**src/rtl/rs_pkg.sv**
```systemverilog
// Shared Reed-Solomon constants for GF(256) encoder and syndrome decoder.
// Holds the field polynomial, parity count, generator taps and the encoder state type.
package rs_pkg;

    localparam int unsigned NumParity = 4;
    localparam logic [8:0]  FieldPoly = 9'h11D;

    // g(x) = x^4 + 15x^3 + 54x^2 + 120x + 64, roots 1, a, a^2, a^3
    localparam logic [7:0] GenC3 = 8'd15;
    localparam logic [7:0] GenC2 = 8'd54;
    localparam logic [7:0] GenC1 = 8'd120;
    localparam logic [7:0] GenC0 = 8'd64;

    typedef enum logic [1:0] {
        StIdle,
        StMsg,
        StPar
    } rs_state_e;

    function automatic logic [7:0] gf_xtime(input logic [7:0] a);
        gf_xtime = {a[6:0], 1'b0} ^ (a[7] ? FieldPoly[7:0] : 8'h00);
    endfunction

endpackage

```
**src/rtl/gf256_const_mult.sv**
```systemverilog
// Combinational GF(256) multiply by a fixed constant C (field polynomial from rs_pkg).
module gf256_const_mult
    import rs_pkg::*;
#(
    parameter logic [7:0] C = 8'h01
) (
    input  logic [7:0] din_i,
    output logic [7:0] dout_o
);

    // Shift-and-add over the constant's set bits; folds to an XOR network.
    always_comb begin
        logic [7:0] p;
        dout_o = 8'h00;
        p      = din_i;
        for (int i = 0; i < 8; i++) begin
            if (C[i]) begin
                dout_o = dout_o ^ p;
            end
            p = gf_xtime(p);
        end
    end

endmodule

```
**src/rtl/rs_encoder.sv**
```systemverilog
// Systematic RS(K+4, K) encoder over GF(256) with ready/valid streaming on both sides.
// Define RS_ENC_PARITY_INV_EN to emit parity symbols XORed with 0xFF.
module rs_encoder
    import rs_pkg::*;
#(
    parameter int unsigned K = 28
) (
    input  logic       i_clk,
    input  logic       i_rst,
    input  logic       i_start,
    input  logic       i_valid,
    input  logic [7:0] i_data,
    output logic       o_ready,
    output logic       o_valid,
    output logic [7:0] o_data,
    output logic       o_last,
    input  logic       i_ready,
    output logic       o_busy
);

    localparam int unsigned     CntW    = (K > 1) ? $clog2(K) : 1;
    localparam logic [CntW-1:0] LastMsg = CntW'(K - 1);
    localparam int unsigned     ParW    = $clog2(NumParity);
    localparam logic [ParW-1:0] LastPar = ParW'(NumParity - 1);

`ifdef RS_ENC_PARITY_INV_EN
    localparam logic [7:0] ParMask = 8'hFF;
`else
    localparam logic [7:0] ParMask = 8'h00;
`endif

    rs_state_e       state_q, state_d;
    logic [7:0]      r3_q, r2_q, r1_q, r0_q;
    logic [7:0]      r3_d, r2_d, r1_d, r0_d;
    logic [CntW-1:0] msg_cnt_q, msg_cnt_d;
    logic [ParW-1:0] par_cnt_q, par_cnt_d;
    logic [7:0]      data_q, data_d;
    logic            valid_q, valid_d;
    logic            last_q, last_d;

    logic [7:0] fb, m3, m2, m1, m0;
    logic       out_free, accept;

    assign out_free = !valid_q || i_ready;
    assign o_ready  = (state_q == StMsg) && out_free;
    assign accept   = i_valid && o_ready;
    // Feedback is forced to zero outside MSG so parity readout is a plain shift.
    assign fb       = (state_q == StMsg) ? (i_data ^ r3_q) : 8'h00;

    gf256_const_mult #(.C(GenC3)) u_mult3 (.din_i(fb), .dout_o(m3));
    gf256_const_mult #(.C(GenC2)) u_mult2 (.din_i(fb), .dout_o(m2));
    gf256_const_mult #(.C(GenC1)) u_mult1 (.din_i(fb), .dout_o(m1));
    gf256_const_mult #(.C(GenC0)) u_mult0 (.din_i(fb), .dout_o(m0));

    always_comb begin
        state_d   = state_q;
        r3_d      = r3_q;
        r2_d      = r2_q;
        r1_d      = r1_q;
        r0_d      = r0_q;
        msg_cnt_d = msg_cnt_q;
        par_cnt_d = par_cnt_q;
        data_d    = data_q;
        valid_d   = valid_q;
        last_d    = last_q;

        if (out_free) begin
            valid_d = 1'b0;
            last_d  = 1'b0;
        end

        case (state_q)
            StIdle: begin
                if (i_start) begin
                    state_d   = StMsg;
                    r3_d      = 8'h00;
                    r2_d      = 8'h00;
                    r1_d      = 8'h00;
                    r0_d      = 8'h00;
                    msg_cnt_d = '0;
                    par_cnt_d = '0;
                end
            end
            StMsg: begin
                if (accept) begin
                    data_d  = i_data;
                    valid_d = 1'b1;
                    r3_d    = r2_q ^ m3;
                    r2_d    = r1_q ^ m2;
                    r1_d    = r0_q ^ m1;
                    r0_d    = m0;
                    if (msg_cnt_q == LastMsg) begin
                        state_d   = StPar;
                        msg_cnt_d = '0;
                    end else begin
                        msg_cnt_d = msg_cnt_q + CntW'(1);
                    end
                end
            end
            StPar: begin
                if (valid_q && last_q) begin
                    // Final parity leaves this cycle; a coincident start skips IDLE.
                    if (i_ready) begin
                        state_d = StIdle;
                        if (i_start) begin
                            state_d   = StMsg;
                            r3_d      = 8'h00;
                            r2_d      = 8'h00;
                            r1_d      = 8'h00;
                            r0_d      = 8'h00;
                            msg_cnt_d = '0;
                            par_cnt_d = '0;
                        end
                    end
                end else if (out_free) begin
                    data_d    = r3_q ^ ParMask;
                    valid_d   = 1'b1;
                    last_d    = (par_cnt_q == LastPar);
                    r3_d      = r2_q ^ m3;
                    r2_d      = r1_q ^ m2;
                    r1_d      = r0_q ^ m1;
                    r0_d      = m0;
                    par_cnt_d = par_cnt_q + ParW'(1);
                end
            end
            default: begin
                state_d = StIdle;
            end
        endcase
    end

    always_ff @(posedge i_clk or posedge i_rst) begin
        if (i_rst) begin
            state_q   <= StIdle;
            r3_q      <= 8'h00;
            r2_q      <= 8'h00;
            r1_q      <= 8'h00;
            r0_q      <= 8'h00;
            msg_cnt_q <= '0;
            par_cnt_q <= '0;
            data_q    <= 8'h00;
            valid_q   <= 1'b0;
            last_q    <= 1'b0;
        end else begin
            state_q   <= state_d;
            r3_q      <= r3_d;
            r2_q      <= r2_d;
            r1_q      <= r1_d;
            r0_q      <= r0_d;
            msg_cnt_q <= msg_cnt_d;
            par_cnt_q <= par_cnt_d;
            data_q    <= data_d;
            valid_q   <= valid_d;
            last_q    <= last_d;
        end
    end

    assign o_data  = data_q;
    assign o_valid = valid_q;
    assign o_last  = last_q;
    assign o_busy  = (state_q != StIdle) || valid_q;

endmodule
```
**config.mk**
```make
export PLATFORM = asap7
export DESIGN_NAME = rs_encoder
export DESIGN_NICKNAME = d
export VERILOG_FILES = /design/src/rtl/rs_pkg.sv /design/src/rtl/gf256_const_mult.sv /design/src/rtl/rs_encoder.sv
export SDC_FILE = /design/constraint.sdc
export NUM_CORES = 1
export LEC_CHECK = 0
export ABC_AREA = 1
export ABC_CLOCK_PERIOD_IN_PS = 330
export BUFFER_PORTS_ARGS = -buffer_cell BUFx4_ASAP7_75t_R
export CORE_MARGIN = 1
export CORE_UTILIZATION = 56
export CORNER = TC
export DETAILED_ROUTE_END_ITERATION = 8
export GPL_TIMING_DRIVEN = 0
export PLACE_DENSITY = 0.9
export SETUP_SLACK_MARGIN = 50.0
export SYNTH_ARGS = -nofsm -noshare
export SYNTH_HDL_FRONTEND = slang
export SYNTH_SLANG_ARGS = --single-unit
```
**constraint.sdc**
```tcl
# times in ps, capacitances in fF
create_clock -name i_clk -period 330 [get_ports i_clk]
set_clock_uncertainty 15 [all_clocks]
set_input_delay 33 -clock i_clk [delete_from_list [all_inputs] [get_ports i_clk]]
set_output_delay 33 -clock i_clk [all_outputs]
set_load 0.5 [all_outputs]
```
==> impl_metrics.csv, run 1 <==
group,metric,value,unit
grt,grt_pass1_vias,4113,
routing,first_iter_violations,137,
hold_path,hold_class,"in2reg",
timing,setup_ws,-70.9,ps
hold_path,min_to,"o_valid",
timing,hold_slack,3.34,ps
synthesis,seq_area_frac_synth,0.337,
setup_path,rrSetupSlack,-71,ps
timing,rsz0062_at_grt,"yes",
run_status,status,"finished with violations",
setup_path,reg2regPathDepth,11,
finish,insertedDiodeCount,0,
place,place_area,65.0,um2
setup_path,worstReg2RegEnd,"r3_q[4]",
floorplan,start_util,0.572,
grt,grt_pass1_wl,2.14,mm
setup_path,cp-end-kind,"flip-flop",
routing,finalWirelength,1.62,mm
routing,drtAntennaViolNets,0,
setup_path,crit_type,"reg2reg",
floorplan,die_w,12.1,um
place,io_buffers,24,
clocking,root_buffer,"BUFx2",
clocking,cts_buffers,5,
synthesis,synthFlopType,"DFFASRHQNx1",
floorplan,rows,37,
synthesis,async_reset_ff_frac,1.00,
timing,fin_crit,401,ps
timing,slew_headroom,0.611,
routing,wl_m2,466,um
run_status,violations,"setup timing",
finish,drive_above_1_share,0.469,
grt,grt_max_degree,28,
grt,gr-total-overflow,0,
timing,fin_crit_sh,1.21,
finish,fin_area,75.8,um2
setup_path,critPathLaunchType,"flip-flop",
clocking,clk_latency,64,ps
finish,fin_nets,586,
finish,fin_util,0.755,
clocking,clock_path_buffers,2,
floorplan,die_area,147,um2
synthesis,syn_avg_cell_area,0.141,um2
timing,worst_slew_pin_slew,125,ps
hold_path,hold_start,"i_ready",
synthesis,synthCells,407,
timing,hold_violations,0,
floorplan,coreArea,100,um2
hold_path,hold_depth,4,
clocking,cts_max_level,2,
clocking,clk_pin_slew,51,ps
finish,layout_common_cells,"BUFx3, DFFASRHQNx1, TIEHIx1, XOR2x2, INVx1",
synthesis,syn_area,57.4,um2
clocking,clock-sinks,51,
run,max_cap_violations,0,
floorplan,io_pins,25,
setup_path,crit_arrival,430,ps
finish,layout_commonest_cell,"BUFx3",
routing,drc,0,
place,hpwlAfterDp,816,um
clocking,cts_tree,"built",
timing,finalSetupViolCount,48,
synthesis,ys_types,30,
grt,grtUsageTotal,0.114,
finish,syn2layout_area_growth,32.1,%
setup_path,critPathMaxFanout,8,
synthesis,ys_warn_count,1,
routing,drtPass1Iterations,4,
routing,wl_m3,876,um
place,place_congestion,0.583,
floorplan,fp.dieH,12.1,um
setup_path,rr_startpoint,"state_q[1]",
routing,drt-wirelength-per-cell,2.49,um
routing,vias,4718,
timing,max_freq,2.49,GHz
synthesis,ys_seq_elements,51,
routing,wl_m4,209,um
setup_path,cp.required,359,ps
finish,fill_cells,323,
routing,vias_per_cell,7.28,
timing,finalMaxSlewViolations,0,
==> registers in the layout, summed over array words and instances (netlist names) <==
register / count
r2_q: 8
state_q: 2
par_cnt_q: 2
o_data: 8
msg_cnt_q: 5
o_last: 1
r3_q: 8
r0_q: 8
o_valid: 1
r1_q: 8
==> worst max-delay path, stage by stage (launching register included) <==
cell,delay [ps]
DFFASRHQNx1,79
INVx2,20
NOR2x2,33
BUFx6f,29
NAND2x2,17
XOR2x2,36
XOR2x2,49
NOR2x2,20
NOR2x2,16
XOR2x1,31
NOR2x1,17
OAI21x1,15
==> cell families after synthesis <==
group                     count (synthesis)  share of synthesized area
buffers and inverters                    58                     0.0539
DFF                                      51                      0.337
other                                     1                   0.000762
AOI/OAI and AO/OA                       122                      0.243
xor gates and xnor gates                 67                      0.188
and+or+nand+nor                         108                      0.177
==> worst max-delay path by stage <==
stage	slack [ps]	to	from
floorplan	-47	r1_q[6]	state_q[1]
global placement	-82	r1_q[6]	state_q[1]
detailed placement	-86	r1_q[6]	state_q[1]
CTS	-58	r3_q[4]	state_q[1]
global route	-77	r1_q[7]	state_q[1]
finish	-71	r3_q[4]	state_q[1]
==> per-layer routing <==
| layer | vias up | track usage | part of all wire |
|---|---|---|---|
| M1 | 1603 | - | - |
| M2 | 2532 | 0.242 | 0.29 |
| M3 | 514 | 0.256 | 0.54 |
| M4 | 69 | 0.0261 | 0.13 |
| M5 | 0 | 0.0292 | 0.040 |
| M6 | 0 | 0 | 0 |
| M7 | - | 0 | 0 |
==> synth_stat cells, types with 9 or more instances <==
cell / number / area share
AND2x2: 13 / 0.020
AO21x1: 25 / 0.038
AOI21x1: 26 / 0.053
DFFASRHQNx1: 51 / 0.34
INVx1: 42 / 0.032
NAND2x1: 37 / 0.056
NOR2x1: 33 / 0.050
NOR2x2: 9 / 0.023
OAI21x1: 31 / 0.063
OAI22x1: 16 / 0.041
XNOR2x2: 14 / 0.039
XOR2x2: 49 / 0.14
==> stage by stage <==
| stage | std cells | setup WS [ps] | TNS [ps] |
|---|---|---|---|
| 6_report | 648 | -70.9 | -2102 |
| 5_1_grt | 648 | -77.3 | -2373 |
| 4_1_cts | 620 | -58.1 | -1605 |
| 3_5_place_dp | 556 | -86.1 | -1863 |
| 3_3_place_gp | 555 | -82.1 | -1776 |
| 2_1_floorplan | 457 | -46.8 | -754 |
==> final cells by class <==
class                   instances  area [um2]  area share
well taps                      74        2.16      0.0285
flip-flops and latches         51        19.3       0.255
repair buffers                109        11.3       0.149
inverters                      48        2.39      0.0316
multi-input cells             297        36.2       0.478
clock buffers                   5       0.365     0.00481
clock inverters                 3       0.233     0.00308
plain buffers                  10        1.50      0.0198
tie cells                      51        2.23      0.0294
==> timing repair <==
item,4_1_cts,5_1_grt
setup buffers,45,24
cloned,3,0
gates resized for setup,43,15
endpoints found under the setup margin,49,50
hold buffers,8,4
pin swaps,46,36
endpoints found under the hold margin,31,4
Power of run 1 is left out: the tool's default activity adds up to more than one toggle a clock period on the data nets, which glitch-free logic cannot reach.
==> run 2, diff against run 1 <==
- HOLD_SLACK_MARGIN: unset -> 10.0
==> run 2 against run 1 <==
Effect of this change: the flow still finishes with violations (setup timing); worst hold slack better by 8.5 ps; clock-buffer cell count stayed put; global-route usage up 0.38 points; register-to-register slack improved by 4 ps; critical path type unchanged; critical endpoint is now r1_q[6]; largest cell class unchanged.
==> impl_metrics.csv, run 2 (synthesis gave the netlist of run 1 again) <==
group,metric,value,unit
run_status,status,"finished with violations",
run_status,violations,"setup timing",
finish,layout_common_cells,"DFFASRHQNx1, TIEHIx1, XOR2x2, BUFx3, INVx1",
floorplan,io_pins,25,
place,io_buffers,24,
floorplan,fp.dieH,12.1,um
clocking,cts_tree,"built",
setup_path,path_cells,"INVx2, NOR2x2, OAI21x1, XOR2x2, XOR2x2, NOR2x2, NOR2x2, INVx2, AO21x1, OAI22x1",
setup_path,crit_family,"XOR/XNOR gates",
place,hpwlAfterDp,816,um
clocking,clk_latency,63,ps
finish,drive_above_1_share,0.467,
setup_path,worst_path_most_repeated_cell,"NOR2x2",
timing,fin_crit_sh,1.20,
clocking,root_buffer,"BUFx2",
finish,insertedDiodeCount,0,
routing,vias_per_cell,7.20,
setup_path,crit_type,"reg2reg",
routing,first_iter_violations,107,
finish,fin_util,0.750,
timing,hold_violations,0,
clocking,clk_pin_slew,50,ps
grt,gr-total-overflow,0,
timing,slew_headroom,0.609,
setup_path,critPathMaxFanout,8,
clocking,clock_path_buffers,2,
hold_path,hold_class,"in2async",
finish,fin_cells,644,
setup_path,cp-end-kind,"flip-flop",
routing,drc,0,
grt,grt_pass1_vias,4205,
routing,vias,4640,
run,max_cap_violations,0,
timing,setup_ws,-67.2,ps
place,place_congestion,0.583,
timing,rsz0062_at_grt,"yes",
timing,finalSetupTns,-2197,ps
clocking,cts_buffers,5,
clocking,cts_max_level,2,
setup_path,slowest_stage,"DFFASRHQNx1",
routing,drtPass1Iterations,4,
setup_path,cp.required,356,ps
finish,fill_cells,315,
grt,grt_pass1_wl,2.19,mm
finish,fin_nets,582,
floorplan,coreArea,100,um2
grt,grtUsageTotal,0.118,
grt,grt_max_degree,28,
setup_path,crit_arrival,424,ps
clocking,clock-sinks,51,
routing,drt-wirelength-per-cell,2.37,um
timing,worst_slew_pin_slew,125,ps
setup_path,critical_path_buf_inv_count,2,
routing,finalWirelength,1.53,mm
place,place_inst,556,
place,place_ws,-86.1,ps
floorplan,die_w,12.1,um
floorplan,rows,37,
timing,fin_crit,397,ps
routing,drtAntennaViolNets,0,
timing,finalMaxSlewViolations,0,
finish,syn2layout_area_growth,31.2,%
floorplan,start_util,0.572,
timing,finalSetupViolCount,47,
setup_path,slowest_delay,75,ps
setup_path,critPathLaunchType,"flip-flop",
floorplan,die_area,147,um2
timing,max_freq,2.52,GHz
[run 2: changes by cell type in the layout (fill, tap and decap cells not counted)]
cell / before / now
AO22x1: 2 / 1
BUFx3: 53 / 48
INVx2: 8 / 9
INVx3: 5 / 4
BUFx2: 18 / 20
AO22x2: 2 / 3
AND2x2: 8 / 9
AND2x4: 5 / 4
BUFx6f: 26 / 25
[run 2: per-layer routing]
layer	share of wire	up-vias	wire, um	track usage
M1	-	1596	-	-
M2	0.30	2515	462	0.244
M3	0.54	468	828	0.267
M4	0.12	61	185	0.0269
M5	0.033	0	51	0.0342
M6	0	0	0	0
M7	0	-	0	0
[run 2: cell type report]
class                           instances  area, um2  area share
Multi-Input combinational cell        297       36.2       0.481
Sequential cell                        51       19.3       0.257
Timing Repair Buffer                  105       10.9       0.144
Inverter                               48       2.38      0.0316
Tie cell                               51       2.23      0.0296
Tap cell                               74       2.16      0.0287
Buffer                                 10       1.52      0.0201
Clock buffer                            5      0.365     0.00484
Clock inverter                          3      0.233     0.00310
[run 2: worst paths after layout]
check	start	to	slack, ps	depth (start not counted)
max in group asynchronous	i_rst	r1_q[7]	199	5
max reg2reg	state_q[1]	r1_q[6]	-67	10
max	state_q[1]	r1_q[6]	-67	10
min reg2reg	o_data[1]	o_data[1]	40	1
min	i_rst	o_data[2]	12	4
min in group i_clk	i_data[5]	o_data[5]	14	5
[run 2: worst reg2reg max path, stage by stage (launching register included)]
cell,delay [ps]
DFFASRHQNx1,75
INVx2,17
NOR2x2,39
OAI21x1,45
XOR2x2,47
XOR2x2,47
NOR2x2,22
NOR2x2,21
INVx2,13
AO21x1,25
OAI22x1,15
[run 2: through the flow]
| stage | hold WS [ps] | cell area, um2 |
|---|---|---|
| 6_report | 11.8 | 75.3 |
| 5_1_grt | 12.8 | 75.3 |
| 4_1_cts | 15.4 | 73.1 |
| 3_5_place_dp | 42.9 | 65.0 |
| 3_3_place_gp | 42.7 | 64.7 |
| 2_1_floorplan | 33.2 | 60.1 |
[run 2: repair_timing]
item	CTS	global route
setup endpoints to repair	49	49
endpoints found under the hold margin	37	0
resized for setup	43	15
cloned	3	0
hold buffers	15	0
pin swaps	46	31
setup buffers	45	17
Power of run 2 is left out for the same reason.
==> run 3, diff against run 2 <==
- CORE_UTILIZATION: 56 -> 45
- GPL_TIMING_DRIVEN: 0 -> 1
- PLACE_DENSITY: 0.9 -> 0.77
==> run 3 against run 2 <==
Effect of this change: the run still ends with setup timing unresolved; clock-buffer cell count increased by 2; fmax rose by 7.4%; worst setup slack gained 27 ps; cell area is 2.8% higher; cell count is 5.7% higher; worst hold slack improved by 0.16 ps; non-clock buffer count rose by 28; routed wire length down 18%; first-iteration DRC count is 67% lower; highest routed layer unchanged; register-to-register slack improved by 27 ps; die area is 20% higher; sequential share of layout area down 0.71 points.
==> impl_metrics.csv, run 3 (synthesis gave the netlist of run 1 again) <==
group,metric,value,unit
finish,insertedDiodeCount,0,
clocking,clock-sinks,51,
floorplan,rows,41,
clocking,clock_path_buffers,2,
place,io_buffers,24,
setup_path,slowest_stage,"DFFASRHQNx1",
place,place_ws,-49.8,ps
finish,layout_commonest_cell,"BUFx3",
finish,syn2layout_area_growth,34.9,%
setup_path,critPathMaxFanout,7,
timing,hold_violations,0,
place,place_inst,631,
setup_path,crit_family,"simple AND/OR/NAND/NOR gates",
timing,setup_ws,-40.0,ps
setup_path,crit_type,"reg2reg",
clocking,root_buffer,"BUFx4",
grt,gr-total-overflow,0,
finish,fin_cells,681,
routing,finalWirelength,1.25,mm
grt,grt_max_degree,52,
floorplan,coreArea,124,um2
routing,drtPass1Iterations,4,
routing,vias_per_cell,6.29,
finish,fin_area,77.4,um2
grt,grtUsageTotal,0.0846,
routing,first_iter_violations,35,
setup_path,path_cells,"INVx2, NOR2x2, BUFx3, NAND2x1, XOR2x2, XOR2x2, NOR2x2, OAI21x1, NAND2x1, AND2x2, OAI21x1",
timing,finalSetupViolCount,42,
setup_path,critical_path_buf_inv_count,2,
clocking,clk_latency,61,ps
place,place_area,71.2,um2
setup_path,cp-end-kind,"flip-flop",
timing,max_freq,2.70,GHz
floorplan,io_pins,25,
finish,layout_common_cells,"BUFx3, DFFASRHQNx1, TIEHIx1, XOR2x2, INVx1",
place,hpwlAfterDp,896,um
setup_path,cp.required,359,ps
routing,drc,0,
clocking,cts_buffers,5,
finish,drive_above_1_share,0.481,
timing,rsz0062_at_grt,"yes",
floorplan,start_util,0.462,
timing,finalSetupTns,-1058,ps
timing,slew_headroom,0.284,
timing,fin_crit_sh,1.12,
setup_path,slowest_delay,69,ps
timing,finalMaxSlewViolations,0,
hold_path,hold_class,"in2async",
grt,grt_pass1_wl,1.95,mm
clocking,clk_pin_slew,29,ps
setup_path,crit_arrival,399,ps
setup_path,critPathLaunchType,"flip-flop",
place,place_congestion,0.607,
run,max_cap_violations,0,
timing,worst_slew_pin_slew,229,ps
floorplan,die_w,13.3,um
routing,drt-wirelength-per-cell,1.84,um
routing,vias,4283,
floorplan,die_area,177,um2
run_status,status,"finished with violations",
clocking,cts_max_level,2,
timing,fin_crit,370,ps
finish,fill_cells,553,
run_status,violations,"setup timing",
grt,grt_pass1_vias,4079,
floorplan,fp.dieH,13.3,um
finish,fin_nets,611,
routing,drtAntennaViolNets,0,
clocking,cts_tree,"built",
-- run 3: final timing paths --
check,slack [ps],to,cells after the start,from
setup / recovery,-40,r1_q[4],11,state_q[1]
setup reg to reg,-40,r1_q[4],11,state_q[1]
max in group asynchronous,239,r2_q[2],2,i_rst
min in group i_clk,20,o_valid,4,i_valid
hold reg to reg,41,o_data[2],1,o_data[2]
hold / removal,12,o_data[7],2,i_rst
-- run 3: routing by layer --
layer	wire length, um	global-route usage	vias to the layer above
M7	0	0	-
M6	0	0	0
M5	22	0.0204	0
M4	91	0.0112	18
M3	685	0.189	217
M2	450	0.189	2394
M1	-	-	1654
-- run 3: through the flow --
step	utilization	hold WS [ps]
floorplan	-	33.2
global placement	0.572	42.9
detailed placement	0.572	43.6
CTS	0.609	18.0
global route	0.623	16.5
finish	0.623	12.0
-- run 3: timing repair --
action,4_1_cts,5_1_grt
setup endpoints to repair,50,50
cloned,1,0
hold buffers,11,0
pin swaps,26,14
gates resized for setup,31,13
hold endpoints to repair,12,0
setup buffers,18,12
-- run 3: final cells by class --
class / count / area (um2) / area share
flip-flops and latches: 51 / 19.3 / 0.250
clock buffers: 7 / 0.787 / 0.0102
inverters: 48 / 2.39 / 0.0309
clock inverters: 1 / 0.0875 / 0.00113
tie cells: 51 / 2.23 / 0.0288
repair buffers: 143 / 14.2 / 0.183
multi-input cells: 297 / 35.9 / 0.464
repair inverters: 1 / 0.0875 / 0.00113
well taps: 82 / 2.39 / 0.0309
Power of run 3 is left out for the same reason.
